File: src/rtl/seq_fetch_pkg.sv
`default_nettype none
// ============================================================================
// Package  : seq_pkg
// Purpose  : Shared widths and fetch state encoding for the sequencer fetch unit.
// Revision : 1.0
// ============================================================================
package seq_pkg;

    localparam int INST_W = 20;
    localparam int ADDR_W = 8;

    typedef enum logic [2:0] {
        ST_START = 3'd0,
        ST_FETCH = 3'd1,
        ST_REQ   = 3'd2,
        ST_ISSUE = 3'd3,
        ST_ERROR = 3'd4
    } fetch_state_t;

endpackage
`default_nettype wire

File: src/rtl/seq_fetch_if.sv
`default_nettype none
// ============================================================================
// Interface : seq_fetch_if
// Purpose   : Program-memory read channel between the fetch unit and memory.
// Revision  : 1.0
// ============================================================================
interface seq_fetch_if;
    import seq_pkg::*;

    logic              mem_req;
    logic [ADDR_W-1:0] mem_addr;
    logic              mem_ack;
    logic [INST_W-1:0] mem_data;

    modport master (
        output mem_req,
        output mem_addr,
        input  mem_ack,
        input  mem_data
    );

    modport slave (
        input  mem_req,
        input  mem_addr,
        output mem_ack,
        output mem_data
    );

endinterface
`default_nettype wire

File: src/rtl/seq_fetch_line.sv
`default_nettype none
// ============================================================================
// Module   : seq_fetch_line
// Purpose  : One-entry tag/data/valid line buffer with compare, load and flush.
// Revision : 1.0
// ============================================================================
module seq_fetch_line
    import seq_pkg::*;
(
    input  logic              clock,
    input  logic              reset,
    input  logic [ADDR_W-1:0] i_cmp_tag,
    output logic              o_hit,
    output logic [INST_W-1:0] o_data,
    input  logic              i_load,
    input  logic [ADDR_W-1:0] i_load_tag,
    input  logic [INST_W-1:0] i_load_data,
    input  logic              i_flush
);

    logic              r_valid;
    logic [ADDR_W-1:0] r_tag;
    logic [INST_W-1:0] r_data;

    always_ff @(posedge clock or negedge reset) begin
        if (!reset) begin
            r_valid <= 1'b0;
            r_tag   <= '0;
            r_data  <= '0;
        end else begin
            if (i_load) begin
                r_tag  <= i_load_tag;
                r_data <= i_load_data;
            end
            // A flush landing on the same edge as a fill leaves the line invalid.
            if (i_flush) begin
                r_valid <= 1'b0;
            end else if (i_load) begin
                r_valid <= 1'b1;
            end
        end
    end

    assign o_hit  = r_valid && (r_tag == i_cmp_tag);
    assign o_data = r_data;

endmodule
`default_nettype wire

File: src/rtl/seq_fetch.sv
`default_nettype none
// ============================================================================
// Module   : seq_fetch
// Purpose  : Instruction fetch FSM with a one-entry line buffer and a
//            sticky program-memory timeout error.
// Revision : 1.0
// ============================================================================
module seq_fetch
    import seq_pkg::*;
#(
    parameter int TIMEOUT = 15
) (
    input  logic              clock,
    input  logic              reset,
    input  logic              run,
    input  logic              flush,
    input  logic [ADDR_W-1:0] next,
    output logic [INST_W-1:0] inst,
    output logic              inst_en,
    output logic              error,
    seq_fetch_if.master       mem
);

    localparam int c_CNT_W = $clog2(TIMEOUT + 1);

    fetch_state_t       r_state;
    fetch_state_t       w_state_nxt;
    logic [c_CNT_W-1:0] r_cnt;
    logic [c_CNT_W-1:0] w_cnt_nxt;
    logic               w_fill;
    logic               w_line_hit;
    logic               w_hit_issue;
    logic [INST_W-1:0]  w_line_data;

    logic               r_mem_req;
    logic [ADDR_W-1:0]  r_mem_addr;
    logic [INST_W-1:0]  r_inst;
    logic               r_inst_en;
    logic               r_error;

    seq_fetch_line u_line (
        .clock       (clock),
        .reset       (reset),
        .i_cmp_tag   (next),
        .o_hit       (w_line_hit),
        .o_data      (w_line_data),
        .i_load      (w_fill),
        .i_load_tag  (r_mem_addr),
        .i_load_data (mem.mem_data),
        .i_flush     (flush)
    );

    always_ff @(posedge clock or negedge reset) begin
        if (!reset) begin
            r_state <= ST_START;
            r_cnt   <= '0;
        end else begin
            r_state <= w_state_nxt;
            r_cnt   <= w_cnt_nxt;
        end
    end

    always_comb begin
        w_state_nxt = r_state;
        w_cnt_nxt   = r_cnt;
        w_fill      = 1'b0;
        w_hit_issue = 1'b0;
        case (r_state)
            ST_START: begin
                w_state_nxt = ST_FETCH;
            end
            ST_FETCH: begin
                if (run) begin
                    if (w_line_hit && !flush) begin
                        w_hit_issue = 1'b1;
                        w_state_nxt = ST_ISSUE;
                    end else begin
                        w_cnt_nxt   = '0;
                        w_state_nxt = ST_REQ;
                    end
                end
            end
            ST_REQ: begin
                // Ack is checked first so it wins over a simultaneous timeout.
                if (mem.mem_ack) begin
                    w_fill      = 1'b1;
                    w_state_nxt = ST_ISSUE;
                end else begin
                    w_cnt_nxt = r_cnt + c_CNT_W'(1);
                    if (r_cnt == c_CNT_W'(TIMEOUT - 1)) begin
                        w_state_nxt = ST_ERROR;
                    end
                end
            end
            ST_ISSUE: begin
                w_state_nxt = ST_FETCH;
            end
            ST_ERROR: begin
                w_state_nxt = ST_ERROR;
            end
            default: begin
                w_state_nxt = ST_START;
            end
        endcase
    end

    always_ff @(posedge clock or negedge reset) begin
        if (!reset) begin
            r_mem_req  <= 1'b0;
            r_mem_addr <= '0;
            r_inst     <= '0;
            r_inst_en  <= 1'b0;
            r_error    <= 1'b0;
        end else begin
            r_mem_req <= (w_state_nxt == ST_REQ);
            r_inst_en <= (w_state_nxt == ST_ISSUE);
            r_error   <= (w_state_nxt == ST_ERROR);
            if (r_state == ST_FETCH && w_state_nxt == ST_REQ) begin
                r_mem_addr <= next;
            end
            if (w_fill) begin
                r_inst <= mem.mem_data;
            end else if (w_hit_issue) begin
                r_inst <= w_line_data;
            end
        end
    end

    assign mem.mem_req  = r_mem_req;
    assign mem.mem_addr = r_mem_addr;
    assign inst         = r_inst;
    assign inst_en      = r_inst_en;
    assign error        = r_error;

endmodule
`default_nettype wire

File: src/flat_wrapper.sv
// flat-port wrapper written by rule: the top's interface ports become plain ports
module seq_fetch_flat import seq_pkg::*;
#(
    parameter int TIMEOUT = 15
)
  (clock, reset, run, flush, next, inst, inst_en, error, mem_mem_req, mem_mem_addr, mem_mem_ack, mem_mem_data);
  seq_fetch_if mem_i ();
  input  logic clock;
  input  logic reset;
  input  logic run;
  input  logic flush;
  input  logic [ADDR_W-1:0] next;
  output logic [INST_W-1:0] inst;
  output logic inst_en;
  output logic error;
  output wire logic [$bits(mem_i.mem_req)-1:0] mem_mem_req;
  output wire logic [$bits(mem_i.mem_addr)-1:0] mem_mem_addr;
  input wire logic [$bits(mem_i.mem_ack)-1:0] mem_mem_ack;
  input wire logic [$bits(mem_i.mem_data)-1:0] mem_mem_data;
  assign mem_mem_req = mem_i.mem_req;
  assign mem_mem_addr = mem_i.mem_addr;
  assign mem_i.mem_ack = mem_mem_ack;
  assign mem_i.mem_data = mem_mem_data;
  seq_fetch #(.TIMEOUT(TIMEOUT)) u_core (.clock(clock), .reset(reset), .run(run), .flush(flush), .next(next), .inst(inst), .inst_en(inst_en), .error(error), .mem(mem_i));
endmodule
File: config.mk
export PLATFORM = ihp-sg13g2
export DESIGN_NAME = seq_fetch_flat
export DESIGN_NICKNAME = d
export VERILOG_FILES = /design/src/rtl/seq_fetch_pkg.sv /design/src/rtl/seq_fetch_if.sv /design/src/rtl/seq_fetch_line.sv /design/src/rtl/seq_fetch.sv /design/src/flat_wrapper.sv
export SDC_FILE = /design/constraint.sdc
export NUM_CORES = 1
export LEC_CHECK = 0
export BUFFER_PORTS_ARGS = -buffer_cell sg13g2_buf_2
export CAP_MARGIN = 10
export CORE_MARGIN = 20
export CORE_UTILIZATION = 40
export CTS_CLUSTER_SIZE = 5
export DETAILED_ROUTE_END_ITERATION = 7
export PLACE_DENSITY_LB_ADDON = 0.25
export REMOVE_ABC_BUFFERS = 1
export SYNTH_ARGS = -nofsm -noshare
export SYNTH_HDL_FRONTEND = slang
export SYNTH_SLANG_ARGS = --single-unit
export TNS_END_PERCENT = 1
File: constraint.sdc
create_clock -name clock -period 1.5 [get_ports clock]
set_input_delay 0.3 -clock clock [delete_from_list [all_inputs] [get_ports clock]]
set_output_delay 0.3 -clock clock [all_outputs]
set_load 0.03 [all_outputs]
Word-level counts from Yosys, hierarchy flattened

Cells that the tools add are included.

Register bits: 67
Latch bits: 0
Bits in writable memories: 0
Bits in read-only memories: 0
Bits of input ports: 33
Output and inout port bits: 31
Logic and storage cells: 51
Memories kept: 0

Add/subtract/negate cells: 1
Multiply operators: 0
Div/mod/pow operators: 0
Magnitude comparators: 0
Eq/ne operators: 12
Shift operators: 0
Muxes and demuxes: 18
Bitwise gates (word level): 0
Reduce and logical (&&, ||, !) cells: 10

Operators with widths:

| kind                                          | number |
|---|---|
| 2-to-1 mux 20 bit                             | 2 |
| == test 3 x 2 -> 1 bit, second input constant | 4 |
| 2-to-1 mux 4 bit                              | 3 |
| case mux 3 bit (4 select lines)               | 1 |
| 2-to-1 mux 3 bit                              | 3 |
| == test 8 bit                                 | 1 |
| 2-to-1 mux 1 bit                              | 8 |
| case mux 4 bit (2 select lines)               | 1 |
| == test 3 bit, second input constant          | 2 |
| != test 2 bit, second input constant          | 3 |
| nonzero test 2 bit                            | 3 |
| adder 4 x 1 -> 4 bit, second input constant   | 1 |
| == test 4 bit, second input constant          | 1 |
| AND reduction 4 bit                           | 1 |
| == test 3 x 1 -> 1 bit, second input constant | 1 |
| logical AND 1 bit                             | 3 |
| zero test 3 bit                               | 1 |
| OR reduction 2 bit                            | 1 |
| zero test 1 bit                               | 1 |

Longest topological paths before layout

Gate-level depths: netlist of run 1.

Word-level depth: 8
Depth in mapped cells: 7
Mapped depth without buffers: 5

By module

Synthesis of run 1 repeated with hierarchy kept, for this count alone.

Cell total of the unflattened synthesis: 253
Area total of the unflattened synthesis: 5,257.5 µm²

Modules (own cells, without submodules):

| module         | instances | cells each | area each (µm²) | sequential area each (µm²) |
|---|---|---|---|---|
| seq_fetch      | 1         | 180        | 3,114.7         | 1,812.6 |
| seq_fetch_line | 1         | 73         | 2,142.8         | 1,420.7 |

Worst setup path after synthesis of run 1

No wires, ideal clock.

Path kind: input to register
Start point: input next[4]
End point: register u_core.r_inst[10], in the netlist u_core.inst[10]
Library setup time: 122 ps
Data arrival time: 1,120 ps
Slack: 259 ps
Stages: 7
Path buffers: 2
Cell sequence: xnor2_1 > nand4_1 > or4_1 > buf_4 > buf_16 > mux2_1 > mux2_1

Longest elaborated chain between the ends: 7

RTL lines:

| what                         | line                 | text |
|---|---|---|
| start: declaration           | flat_wrapper.sv:12   | `input logic [ADDR_W-1:0] next;` |
| == test 8 bit                | seq_fetch_line.sv:44 | `assign o_hit = r_valid && (r_tag == i_cmp_tag);` |
| logical AND 1 bit            | seq_fetch_line.sv:44 |  |
| logical AND 1 bit            | seq_fetch.sv:74      | `if (w_line_hit && !flush) begin` |
| 2-to-1 mux 1 bit             | seq_fetch.sv:74      |  |
| 2-to-1 mux 1 bit             | seq_fetch.sv:73      | `if (run) begin` |
| 2-to-1 mux 1 bit             | seq_fetch.sv:68      | `case (r_state)` |
| nonzero test 2 bit (no line) | --                   |  |
| end signal: assignment       | seq_fetch.sv:122     | `r_inst <= mem.mem_data;` |
| end signal: assignment       | seq_fetch.sv:124     | `r_inst <= w_line_data;` |
| end: declaration             | seq_fetch.sv:37      | `logic [INST_W-1:0] r_inst;` |

No other way between the ends.
A chain may end at the register's enable or synchronous reset.

Worst setup path in the final report of run 1

Start point: register u_core.u_line.r_tag[4]
End point: register u_core.r_inst[15], in the netlist u_core.inst[15]

Longest elaborated chain between the ends: 7

RTL lines:

| what                         | line                 | text |
|---|---|---|
| start: declaration           | seq_fetch_line.sv:22 | `logic [ADDR_W-1:0] r_tag;` |
| start signal: assignment     | seq_fetch_line.sv:32 | `r_tag <= i_load_tag;` |
| == test 8 bit                | seq_fetch_line.sv:44 |  |
| logical AND 1 bit            | seq_fetch_line.sv:44 |  |
| logical AND 1 bit            | seq_fetch.sv:74      |  |
| 2-to-1 mux 1 bit             | seq_fetch.sv:74      |  |
| 2-to-1 mux 1 bit             | seq_fetch.sv:73      |  |
| 2-to-1 mux 1 bit             | seq_fetch.sv:68      |  |
| nonzero test 2 bit (no line) | --                   |  |

No other way between the ends.

==> Implementation_results.wiki, run 1 <==
{| class="wikitable"
! Metric !! Value
|-
| Total Wirelength || 8915 um
|-
| Type of origin of the critical path || register
|-
| CP max FO || 6
|-
| Post-synth cell types || 27
|-
| Final weighted congestion in routability-driven placement || 0.5169
|-
| Unrepaired setup endpoints after global routing || no
|-
| Site row count || 29
|-
| Net count reported at finish || 341
|-
| DRC errors left || 0
|-
| Period utilisation layout || 86.81%
|-
| Run status || finished, violations left
|-
| Worst ir drop on vdd || 26.09 mV
|-
| Cell area after technology mapping || 0.005327 mm^2
|-
| Number of buffers added on ports || 63
|-
| Slowest cell on crit path || sg13g2_or4_1
|-
| Achievable Freq || 0.7679 GHz
|-
| Setup bufs post-CTS || 0
|-
| Register Area || 0.003233 mm^2
|-
| Congestion Overflow GR || 0
|-
| Endpoint kind of the worst setup timing path || register
|-
| Data required time of the critical path || 1.71 ns
|-
| Total count of max-transition violations in the final report || 0
|-
| Violation count after the first detailed-route iteration || 92
|-
| Most common cell after layout, fill and taps aside || sg13g2_mux2_1
|-
| Highest-count cells in the layout ignoring fill and taps || sg13g2_mux2_1, sg13g2_buf_2, sg13g2_dfrbpq_1
|-
| Post-cts repair resize count || 0
|-
| Clk buf depth || 2
|-
| Count of max-cap constraint violations || 0
|-
| Worst-skew pair later-pin latency || 0.33 ns
|-
| Number of fillers in the final layout || 704
|-
| Worst Tran Pin Value || 0.2901 ns
|-
| Hold Violations, Final || 0
|-
| Clock Tree Root || sg13g2_buf_4
|-
| Cell chain of the critical path || xnor2_1 -> nand4_1 -> or4_1 -> buf_4 -> buf_1 -> mux2_1 -> mux2_1
|-
| Initial antenna violation count || 0
|-
| Crit-path leading delay family || simple AND/OR/NAND/NOR gates
|-
| Clock tree from TritonCTS || built
|-
| # clock sinks || 66
|-
| Worst stage delay on the critical path || 0.25 ns
|-
| Number of synthesized register bits || 66
|-
| Hold slack || 0.09409 ns
|-
| Ratio of total power to cell area || 1043 mW/mm^2
|-
| DP HPWL || 6992 um
|-
| Global-route wire length before repair || 13980 um
|-
| Number of instances in the synthesized netlist || 204
|-
| Routed vias/inst || 5.728
|-
| Synthesis-to-layout area growth || 21.32%
|-
| Area of the multi-input gates || 0.001892 mm^2
|-
| Clock buffer count from CTS || 17
|-
| # Taps || 0
|-
| Number of synthesis warnings || 1
|-
| N_diodes || 0
|-
| Hold Buf Count CTS || 0
|-
| Via count of the first global-routing pass || 2100
|-
| Failing checks || max-fanout violations
|-
| Die footprint || 0.02415 mm^2
|-
| Final setup violation count || 0
|-
| H-tree Lvls || 4
|-
| Height of the chip || 155.4 um
|-
| Seq/Total Area, Yosys || 60.70%
|-
| Final worst clock skew || 0.002156 ns
|-
| Clock transition at the registers of the reported paths || 0.03 ns
|-
| Worst Path Buf+Inv || 2
|-
| Overall power || 6.739 mW
|-
| I/O pin count || 64
|-
| Synth Area per Inst || 26.11 um^2
|-
| TNS Setup || 0 ns
|-
| Cell mode on critical path || sg13g2_mux2_1
|-
| Initial Util || 42.18%
|-
| Die extent in x || 155.4 um
|-
| Min cycle time layout || 1.302 ns
|-
| Largest net degree at the start of global routing || 17
|-
| Pins over their fanout limit || 1
|-
| Static leakage || 427.9 nW
|-
| Arrival time of the worst setup path || 1.51 ns
|-
| Average wire length per cell after detail routing || 27.86 um
|-
| Core box area || 0.01263 mm^2
|-
| Layout cell share with drive strength beyond 1 || 29.38%
|-
| Number of optimization iterations in the first detailed-route pass || 4
|-
| Critical path type || register to register
|-
| Relative max-transition margin || 88.43%
|-
| Vias || 1833
|-
| Min-delay worst type || input pin to register
|-
| Residual antenna-violating net count after detailed routing || 0
|-
| Gr usage total || 5.345%
|}
-- path summary, 6_finish.rpt --
kind / from / endpoint / slack [ns] / cells after the start
max: u_core.u_line.r_tag[4] / u_core.inst[15] / 0.20 / 7
min: flush / u_core.u_line.r_valid / 0.09 / 2
max reg2reg: u_core.u_line.r_tag[4] / u_core.inst[15] / 0.20 / 7
min reg2reg: u_core.r_state[0] / u_core.error / 0.29 / 1
max in group asynchronous: reset / u_core.mem.mem_req / 0.82 / 3
min in group asynchronous: reset / u_core.mem.mem_addr[0] / 0.20 / 1
-- registers in the layout (all words and copies together), names as in the netlist --
name,cells
u_core.error,1
u_core.mem.mem_req,1
u_core.r_state,2
u_core.u_line.r_tag,8
u_core.inst,20
u_core.u_line.o_data,20
u_core.inst_en,1
u_core.u_line.r_valid,1
u_core.r_cnt,4
u_core.mem.mem_addr,8
-- routing by layer --
layer / GRT usage (%) / share of wire (%) / wire (um)
Metal5: 0 / 0 / 0
Metal4: 0.1340 / 1.9 / 170
Metal3: 9.314 / 50 / 4492
Metal2: 12.27 / 48 / 4253
-- synth_stat cells --
cell | count | area (um^2)
sg13g2_nand3_1 | 1 | 9.072
sg13g2_buf_16 | 2 | 90.72
sg13g2_or3_1 | 1 | 12.70
sg13g2_or4_1 | 2 | 29.03
sg13g2_mux2_1 | 72 | 1306
sg13g2_buf_8 | 1 | 23.59
sg13g2_nor2_1 | 3 | 21.77
sg13g2_nand2b_1 | 5 | 45.36
sg13g2_buf_1 | 2 | 14.52
sg13g2_and3_1 | 1 | 12.70
sg13g2_nand4_1 | 2 | 21.77
sg13g2_a21oi_1 | 3 | 27.22
sg13g2_xor2_1 | 1 | 14.52
sg13g2_nor3_1 | 3 | 27.22
sg13g2_buf_4 | 2 | 29.03
sg13g2_o21ai_1 | 7 | 63.50
sg13g2_mux2_2 | 4 | 79.83
sg13g2_nand3b_1 | 1 | 12.70
sg13g2_inv_1 | 3 | 16.33
sg13g2_nand2_1 | 6 | 43.55
sg13g2_and2_1 | 1 | 9.072
sg13g2_buf_2 | 3 | 27.22
sg13g2_a22oi_1 | 1 | 10.85
sg13g2_xnor2_1 | 8 | 116.1
sg13g2_dfrbpq_1 | 66 | 3233
sg13g2_nor4_1 | 1 | 10.89
sg13g2_or2_1 | 2 | 18.14
-- logic make-up after synthesis --
| logic type | share of synthesized area, % |
|---|---|
| compound gates | 1.907 |
| buf+inv | 3.781 |
| mux | 26.02 |
| simple gates | 5.143 |
| xor+xnor | 2.452 |
| flops | 60.70 |
-- metrics by stage --
step / instance area (um^2) / worst slack [ns] / std cells / util, %
3_5_place_dp: 5995 / 0.03856 / 289 / 47.47
5_1_grt: 6463 / 0.1144 / 320 / 51.18
2_1_floorplan: 5142 / 0.05679 / 194 / -
3_3_place_gp: 5995 / 0.06231 / 289 / 47.47
4_1_cts: 6463 / 0.1815 / 320 / 51.18
6_report: 6463 / 0.1978 / 320 / 51.18
-- power by group --
group / internal [mW] / total, mW / switching (mW)
Combinational: 0.886 / 1.65 / 0.766
Sequential: 3.47 / 3.75 / 0.287
Clock: 0.830 / 1.33 / 0.502
Total: 5.18 / 6.74 / 1.56
-- area by class of cell --
cell class | instances | area share (%)
clock buffer | 17 | 6.064
timing repair buffer | 95 | 13.19
clock inverter | 14 | 1.179
inverter | 3 | 0.2527
sequential | 66 | 50.03
multi-input combinational | 125 | 29.28
-- worst reg2reg max path, stage by stage, from the launching register on --
cell and delay [ns]:
sg13g2_dfrbpq_1 0.20, sg13g2_xnor2_1 0.10, sg13g2_nand4_1 0.17, sg13g2_or4_1 0.25, sg13g2_buf_4 0.11, sg13g2_buf_1 0.11
sg13g2_mux2_1 0.14, sg13g2_mux2_1 0.11
Note: power is estimated with default switching activity, not from simulation.
==> inputs of run 2 (changes only) <==
==> constraint.sdc (replaced) <==
create_clock -name clock -period 1.5 [get_ports clock]
set_input_delay 0.075 -clock clock [delete_from_list [all_inputs] [get_ports clock]]
set_output_delay 0.075 -clock clock [all_outputs]
set_load 0.03 [all_outputs]
==> Implementation_results.wiki, run 2 (synthesis results as in run 1) <==
{| class="wikitable"
! Metric !! Value
|-
| Site row count || 29 (unchanged)
|-
| Congestion Overflow GR || 0 (unchanged)
|-
| Endpoint kind of the worst setup timing path || register
|-
| Data required time of the critical path || 1.71 ns (about the same)
|-
| Layout cell share with drive strength beyond 1 || 26.53% (-2.8 points)
|-
| Die extent in x || 155.4 um (unchanged)
|-
| Violation count after the first detailed-route iteration || 53 (-42%)
|-
| Hold slack || 0.04804 ns (-0.04605 ns)
|-
| # Taps || 0 (unchanged)
|-
| Vias || 1917 (+4.6%)
|-
| Ratio of total power to cell area || 985.9 mW/mm^2 (-5.5%)
|-
| CP max FO || 5 (-1)
|-
| Period utilisation layout || 91.60% (+4.8 points)
|-
| Clock tree from TritonCTS || built
|-
| DRC errors left || 0 (unchanged)
|-
| TNS Setup || 0 ns (unchanged)
|-
| Type of origin of the critical path || register
|-
| Largest net degree at the start of global routing || 17 (unchanged)
|-
| Final weighted congestion in routability-driven placement || 0.5167 (about the same)
|-
| Residual antenna-violating net count after detailed routing || 0 (unchanged)
|-
| Average wire length per cell after detail routing || 27.27 um (-2.1%)
|-
| Worst Path Buf+Inv || 1 (-1)
|-
| Critical path type || register to register
|-
| Routed vias/inst || 5.589 (-2.4%)
|-
| Metal4 wire length || 32 um (-81%)
|-
| Clock Tree Root || sg13g2_buf_4
|-
| DR WL Metal3 || 4491 um (about the same)
|-
| Net count reported at finish || 364 (+6.7%)
|-
| Number of buffers added on ports || 63 (unchanged)
|-
| Clk buf depth || 2 (unchanged)
|-
| Achievable Freq || 0.7278 GHz (-5.2%)
|-
| Worst Tran Pin Value || 0.2863 ns (-0.003773 ns)
|-
| Failing checks || max-fanout violations
|-
| Final setup violation count || 0 (unchanged)
|-
| Run status || finished, violations left
|-
| Post-cts repair resize count || 0 (unchanged)
|-
| Min-delay worst type || input pin to register
|-
| Min-Delay Path Depth || 4 (+2)
|-
| Slowest cell on crit path || sg13g2_or4_1
|-
| Worst stage delay on the critical path || 0.31 ns (+0.06 ns)
|-
| DP HPWL || 6893 um (-1.4%)
|-
| Highest-count cells in the layout ignoring fill and taps || sg13g2_mux2_1, sg13g2_buf_2, sg13g2_dfrbpq_1
|-
| Crit-path leading delay family || simple AND/OR/NAND/NOR gates
|-
| # clock sinks || 66 (unchanged)
|-
| Total Wirelength || 9352 um (+4.9%)
|-
| Most common cell after layout, fill and taps aside || sg13g2_mux2_1
|-
| Static leakage || 414.4 nW (-3.2%)
|-
| Unrepaired setup endpoints after global routing || no
|-
| Via count of the first global-routing pass || 2200 (+4.8%)
|-
| Initial Util || 42.18% (unchanged)
|-
| Global-route wire length before repair || 14440 um (+3.2%)
|-
| Cell chain of the critical path || xnor2_1 -> nand4_1 -> or4_1 -> buf_1 -> mux2_2 -> mux2_1
|-
| H-tree Lvls || 4 (unchanged)
|-
| Core box area || 0.01263 mm^2 (unchanged)
|-
| Height of the chip || 155.4 um (unchanged)
|-
| Wire length on Metal2 || 4829 um (+14%)
|-
| Hold Buf Count CTS || 30 (+30)
|-
| Count of max-cap constraint violations || 0 (unchanged)
|-
| N_diodes || 0 (unchanged)
|-
| Total count of max-transition violations in the final report || 0 (unchanged)
|-
| Clock transition at the registers of the reported paths || 0.03 ns (about the same)
|-
| Final worst clock skew || 0.003207 ns (+0.001051 ns)
|-
| Gr usage total || 5.449% (+0.10 points)
|-
| Setup bufs post-CTS || 0 (unchanged)
|-
| Initial antenna violation count || 0 (unchanged)
|-
| FF-to-FF path depth || 6 (-1)
|-
| I/O pin count || 64 (unchanged)
|-
| Synthesis-to-layout area growth || 28.88%
|-
| Hold Violations, Final || 0 (unchanged)
|-
| Worst ir drop on vdd || 7.814 mV (-70%)
|-
| Min cycle time layout || 1.374 ns (+0.07182 ns)
|-
| Relative max-transition margin || 88.58% (+0.15 points)
|-
| Number of optimization iterations in the first detailed-route pass || 4 (unchanged)
|-
| Die footprint || 0.02415 mm^2 (unchanged)
|-
| Worst-skew pair later-pin latency || 0.33 ns (about the same)
|-
| Arrival time of the worst setup path || 1.59 ns (+0.08 ns)
|-
| Levels on crit path || 6 (-1)
|-
| Clock buffer count from CTS || 17 (unchanged)
|-
| Pins over their fanout limit || 1 (unchanged)
|}
-- run 2: changes by cell type in the layout (fill, tap and decap cells not counted) --
cell                  before  now
sg13g2_buf_1              22   18
sg13g2_buf_8              17   16
sg13g2_dlygate4sd3_1       0   30
sg13g2_buf_2              69   70
sg13g2_buf_4               4    1
-- run 2: where the power goes --
part / internal [mW] / switching [mW]
clock: 0.830 / 0.504
combinational: 0.909 / 0.768
sequential: 3.47 / 0.289
total: 5.21 / 1.56
-- run 2: stage by stage --
stage | cell area (um^2) | power (mW) | instances | setup WS [ns] | utilization (%)
3_5_place_dp | 5908 | 5.429 | 282 | 0.1154 | 46.78
4_1_cts | 6866 | 6.830 | 343 | 0.1096 | 54.37
3_3_place_gp | 5908 | 5.401 | 282 | 0.1298 | 46.78
2_1_floorplan | 5142 | 4.862 | 194 | 0.06080 | -
6_report | 6866 | 6.769 | 343 | 0.1260 | 54.37
5_1_grt | 6866 | 7.060 | 343 | 0.04069 | 54.37
-- run 2: path summary, 6_finish.rpt --
path | slack, ns | endpoint | from
worst max-delay path | 0.13 | u_core.inst[2] | u_core.u_line.r_tag[4]
max in group asynchronous | 0.69 | u_core.u_line.o_data[0] | reset
worst min register to register | 0.28 | u_core.error | u_core.r_state[0]
min in group asynchronous | 0.32 | u_core.mem.mem_addr[1] | reset
worst max register to register | 0.13 | u_core.inst[2] | u_core.u_line.r_tag[4]
worst min-delay path | 0.05 | u_core.r_cnt[0] | mem_mem_ack
-- run 2: worst reg2reg max path, stage delays in order, from the launching register on --
cell and delay [ns]:
sg13g2_dfrbpq_1 0.19, sg13g2_xnor2_1 0.10, sg13g2_nand4_1 0.18, sg13g2_or4_1 0.31, sg13g2_buf_1 0.19, sg13g2_mux2_2 0.18
sg13g2_mux2_1 0.11
-- run 2: layer usage --
metal | GRT usage, % | share of wire (%) | up-vias
Metal5 | 0 | 0 | -
Metal4 | 0 | 0.34 | 0
Metal3 | 9.328 | 48 | 6
Metal2 | 12.86 | 52 | 864
Metal1 | - | - | 1047
-- run 2: layout make-up --
class / instances / area (um^2)
Sequential cell: 66 / 3233
Inverter: 3 / 16.33
Timing Repair Buffer: 118 / 1256
Clock inverter: 14 / 76.20
Clock buffer: 17 / 391.9
Fill cell: 671 / 5763
Multi-Input combinational cell: 125 / 1892
==> inputs of run 3 (changes only) <==
--- a/config.mk
+++ b/config.mk
@@ -5,12 +5,13 @@
 export SDC_FILE = /design/constraint.sdc
 export NUM_CORES = 1
 export LEC_CHECK = 0
-export BUFFER_PORTS_ARGS = -buffer_cell sg13g2_buf_2
 export CAP_MARGIN = 10
 export CORE_MARGIN = 20
 export CORE_UTILIZATION = 40
 export CTS_CLUSTER_SIZE = 5
 export DETAILED_ROUTE_END_ITERATION = 7
+export DONT_BUFFER_PORTS = 1
+export GPL_TIMING_DRIVEN = 1
 export PLACE_DENSITY_LB_ADDON = 0.25
 export REMOVE_ABC_BUFFERS = 1
 export SYNTH_ARGS = -nofsm -noshare
==> Implementation_results.wiki, run 3 (synthesis results as in run 1) <==
{| class="wikitable"
! Metric !! Value
|-
| Cell chain of the critical path || xnor2_1 -> nand4_1 -> or4_1 -> buf_4 -> mux2_2 -> mux2_1
|-
| Number of optimization iterations in the first detailed-route pass || 4 (unchanged)
|-
| Failing checks || max-fanout violations
|-
| Number of fillers in the final layout || 669 (-0.30%)
|-
| Net switching power || 1.492 mW (-4.4%)
|-
| Type of origin of the critical path || register
|-
| Synthesis-to-layout area growth || 18.80%
|-
| Hold Violations, Final || 0 (unchanged)
|-
| Period utilisation layout || 91.28% (-0.32 points)
|-
| Gr usage total || 5.146% (-0.30 points)
|-
| Critical path type || register to register
|-
| H-tree Lvls || 4 (unchanged)
|-
| Combinational cell fraction of total power || 15.5% (-9.3 points)
|-
| Core box area || 0.01263 mm^2 (unchanged)
|-
| TNS Setup || 0 ns (unchanged)
|-
| # clock sinks || 66 (unchanged)
|-
| Violation count after the first detailed-route iteration || 90 (+70%)
|-
| Clock tree from TritonCTS || built
|-
| Worst stage delay on the critical path || 0.36 ns (+0.05 ns)
|-
| Vias || 1694 (-12%)
|-
| Unrepaired setup endpoints after global routing || no
|-
| Clock Tree Root || sg13g2_buf_4
|-
| Layout cell share with drive strength beyond 1 || 11.07% (-15 points)
|-
| Clk pwr share || 20.7% (+1.0 points)
|-
| Min cycle time layout || 1.369 ns (-0.004784 ns)
|-
| Relative max-transition margin || 88.28% (-0.30 points)
|-
| Clk buf depth || 2 (unchanged)
|-
| Achievable Freq || 0.7303 GHz (+0.35%)
|-
| Worst Tran Pin Value || 0.2939 ns (+0.007591 ns)
|-
| DP HPWL || 6093 um (-12%)
|-
| # Taps || 0 (unchanged)
|-
| I/O pin count || 64 (unchanged)
|-
| Area of all placed cells without fillers || 0.006329 mm^2 (-7.8%)
|-
| Total count of max-transition violations in the final report || 0 (unchanged)
|-
| Min-delay worst type || input pin to register
|-
| Initial antenna violation count || 0 (unchanged)
|-
| Via count of the first global-routing pass || 1901 (-14%)
|-
| FF-to-FF path depth || 6 (unchanged)
|-
| Critical path destination || u_core.inst[1]
|-
| Setup bufs post-CTS || 0 (unchanged)
|-
| Number of buffers added on ports || 0 (-100%)
|-
| Final setup violation count || 0 (unchanged)
|-
| Run status || finished, violations left
|-
| DRC errors left || 0 (unchanged)
|-
| Reg-to-Reg Start || u_core.u_line.r_tag[4]
|-
| Capture instance of the worst register-to-register path || u_core.inst[1]
|-
| N_diodes || 0 (unchanged)
|-
| Die extent in x || 155.4 um (unchanged)
|-
| Sequential share of power || 63.8% (+8.3 points)
|-
| Site row count || 29 (unchanged)
|-
| Residual antenna-violating net count after detailed routing || 0 (unchanged)
|-
| Static leakage || 446.7 nW (+7.8%)
|-
| Congestion Overflow GR || 0 (unchanged)
|-
| Total Wirelength || 8626 um (-7.8%)
|-
| Most common cell after layout, fill and taps aside || sg13g2_mux2_1
|-
| Ratio of total power to cell area || 1028 mW/mm^2 (+4.3%)
|-
| Highest-count cells in the layout ignoring fill and taps || sg13g2_mux2_1, sg13g2_dfrbpq_1, sg13g2_dlygate4sd3_1
|-
| R2R Setup Slk || 0.13 ns (about the same)
|-
| Switching Share || 22.94% (-0.12 points)
|-
| Final weighted congestion in routability-driven placement || 0.5172 (about the same)
|-
| Largest net degree at the start of global routing || 67 (+50)
|-
| Height of the chip || 155.4 um (unchanged)
|-
| Worst ir drop on vdd || 6.755 mV (-14%)
|-
| Count of max-cap constraint violations || 0 (unchanged)
|-
| Die footprint || 0.02415 mm^2 (unchanged)
|-
| Clock transition at the registers of the reported paths || 0.03 ns (about the same)
|-
| CP max FO || 8 (+3)
|-
| Routed vias/inst || 6.251 (+12%)
|-
| Worst-skew pair later-pin latency || 0.33 ns (about the same)
|-
| Net count reported at finish || 292 (-20%)
|-
| Final worst clock skew || 0.002690 ns (-0.0005177 ns)
|-
| Initial Util || 42.18% (unchanged)
|-
| CP startpoint || u_core.u_line.r_tag[4]
|-
| Total internal power || 5.013 mW (-3.7%)
|-
| Slowest cell on crit path || sg13g2_or4_1
|-
| Pins over their fanout limit || 2 (+1)
|-
| Arrival time of the worst setup path || 1.58 ns (about the same)
|-
| Endpoint kind of the worst setup timing path || register
|-
| Clock buffer count from CTS || 17 (unchanged)
|-
| Cell area reported after detailed placement || 0.005309 mm^2 (-10%)
|-
| Average wire length per cell after detail routing || 31.83 um (+17%)
|-
| Global-route wire length before repair || 13240 um (-8.3%)
|-
| Data required time of the critical path || 1.71 ns (about the same)
|}
[run 3: cell type report]
class	count	area, um^2	share of cell area [%]
sequential	66	3233	51.09
inverter	3	16.33	0.2580
multi-input combinational	125	1892	29.90
timing repair buffer	46	718.5	11.35
clock buffer	17	391.9	6.193
clock inverter	14	76.20	1.204
[run 3: routing by layer]
layer	up-vias	track usage [%]	routed length, um
Metal5	-	0	0
Metal4	0	0	23
Metal3	12	9.445	4574
Metal2	776	11.31	4029
Metal1	906	-	-
[run 3: repair_timing]
action                                 in CTS  in global routing
setup endpoints to repair                   0                  0
gates resized for setup                     0                  0
hold buffers                               30                  2
endpoints found under the hold margin     120                 66
[run 3: per-stage QoR]
step | power, mW | utilization, % | setup slack, ns | cells | hold slack [ns]
2_1_floorplan | 4.862 | - | 0.06080 | 194 | 0.1277
3_3_place_gp | 5.117 | 42.04 | 0.1469 | 208 | 0.1297
3_5_place_dp | 5.133 | 42.04 | 0.08993 | 208 | 0.1313
4_1_cts | 6.546 | 49.63 | 0.09475 | 269 | -0.1418
5_1_grt | 6.786 | 50.11 | 0.009323 | 271 | 0.03430
6_report | 6.505 | 50.11 | 0.1308 | 271 | 0.04653
[run 3: worst min-delay path by stage]
stage | start | end | slack [ns] | cells past startpoint
after floorplan | flush | u_core.u_line.r_valid | 0.13 | 1
after global placement | flush | u_core.u_line.r_valid | 0.13 | 1
after detailed placement | flush | u_core.u_line.r_valid | 0.13 | 1
after CTS | reset | u_core.mem.mem_addr[1] | -0.14 | 0
after global routing | mem_mem_ack | u_core.u_line.r_tag[5] | 0.03 | 2
final | mem_mem_ack | u_core.u_line.r_tag[5] | 0.05 | 2
[run 3: power by group through the flow]
stage	logic [mW]	registers (mW)	clock network [mW]
6_report	1.01	4.15	1.35
5_1_grt	1.11	4.23	1.44
4_1_cts	0.993	4.18	1.37
3_5_place_dp	0.931	4.20	0
3_3_place_gp	0.922	4.20	0
2_1_floorplan	0.811	4.05	0
[run 3: worst max-delay path: cells and delay by family, from the launching register on]
family / cells / cell delay [ns]
DFF: 1 / 0.20
and+or+nand+nor: 2 / 0.55
muxes: 2 / 0.25
xor gates and xnor gates: 1 / 0.10
buffers and inverters: 1 / 0.15
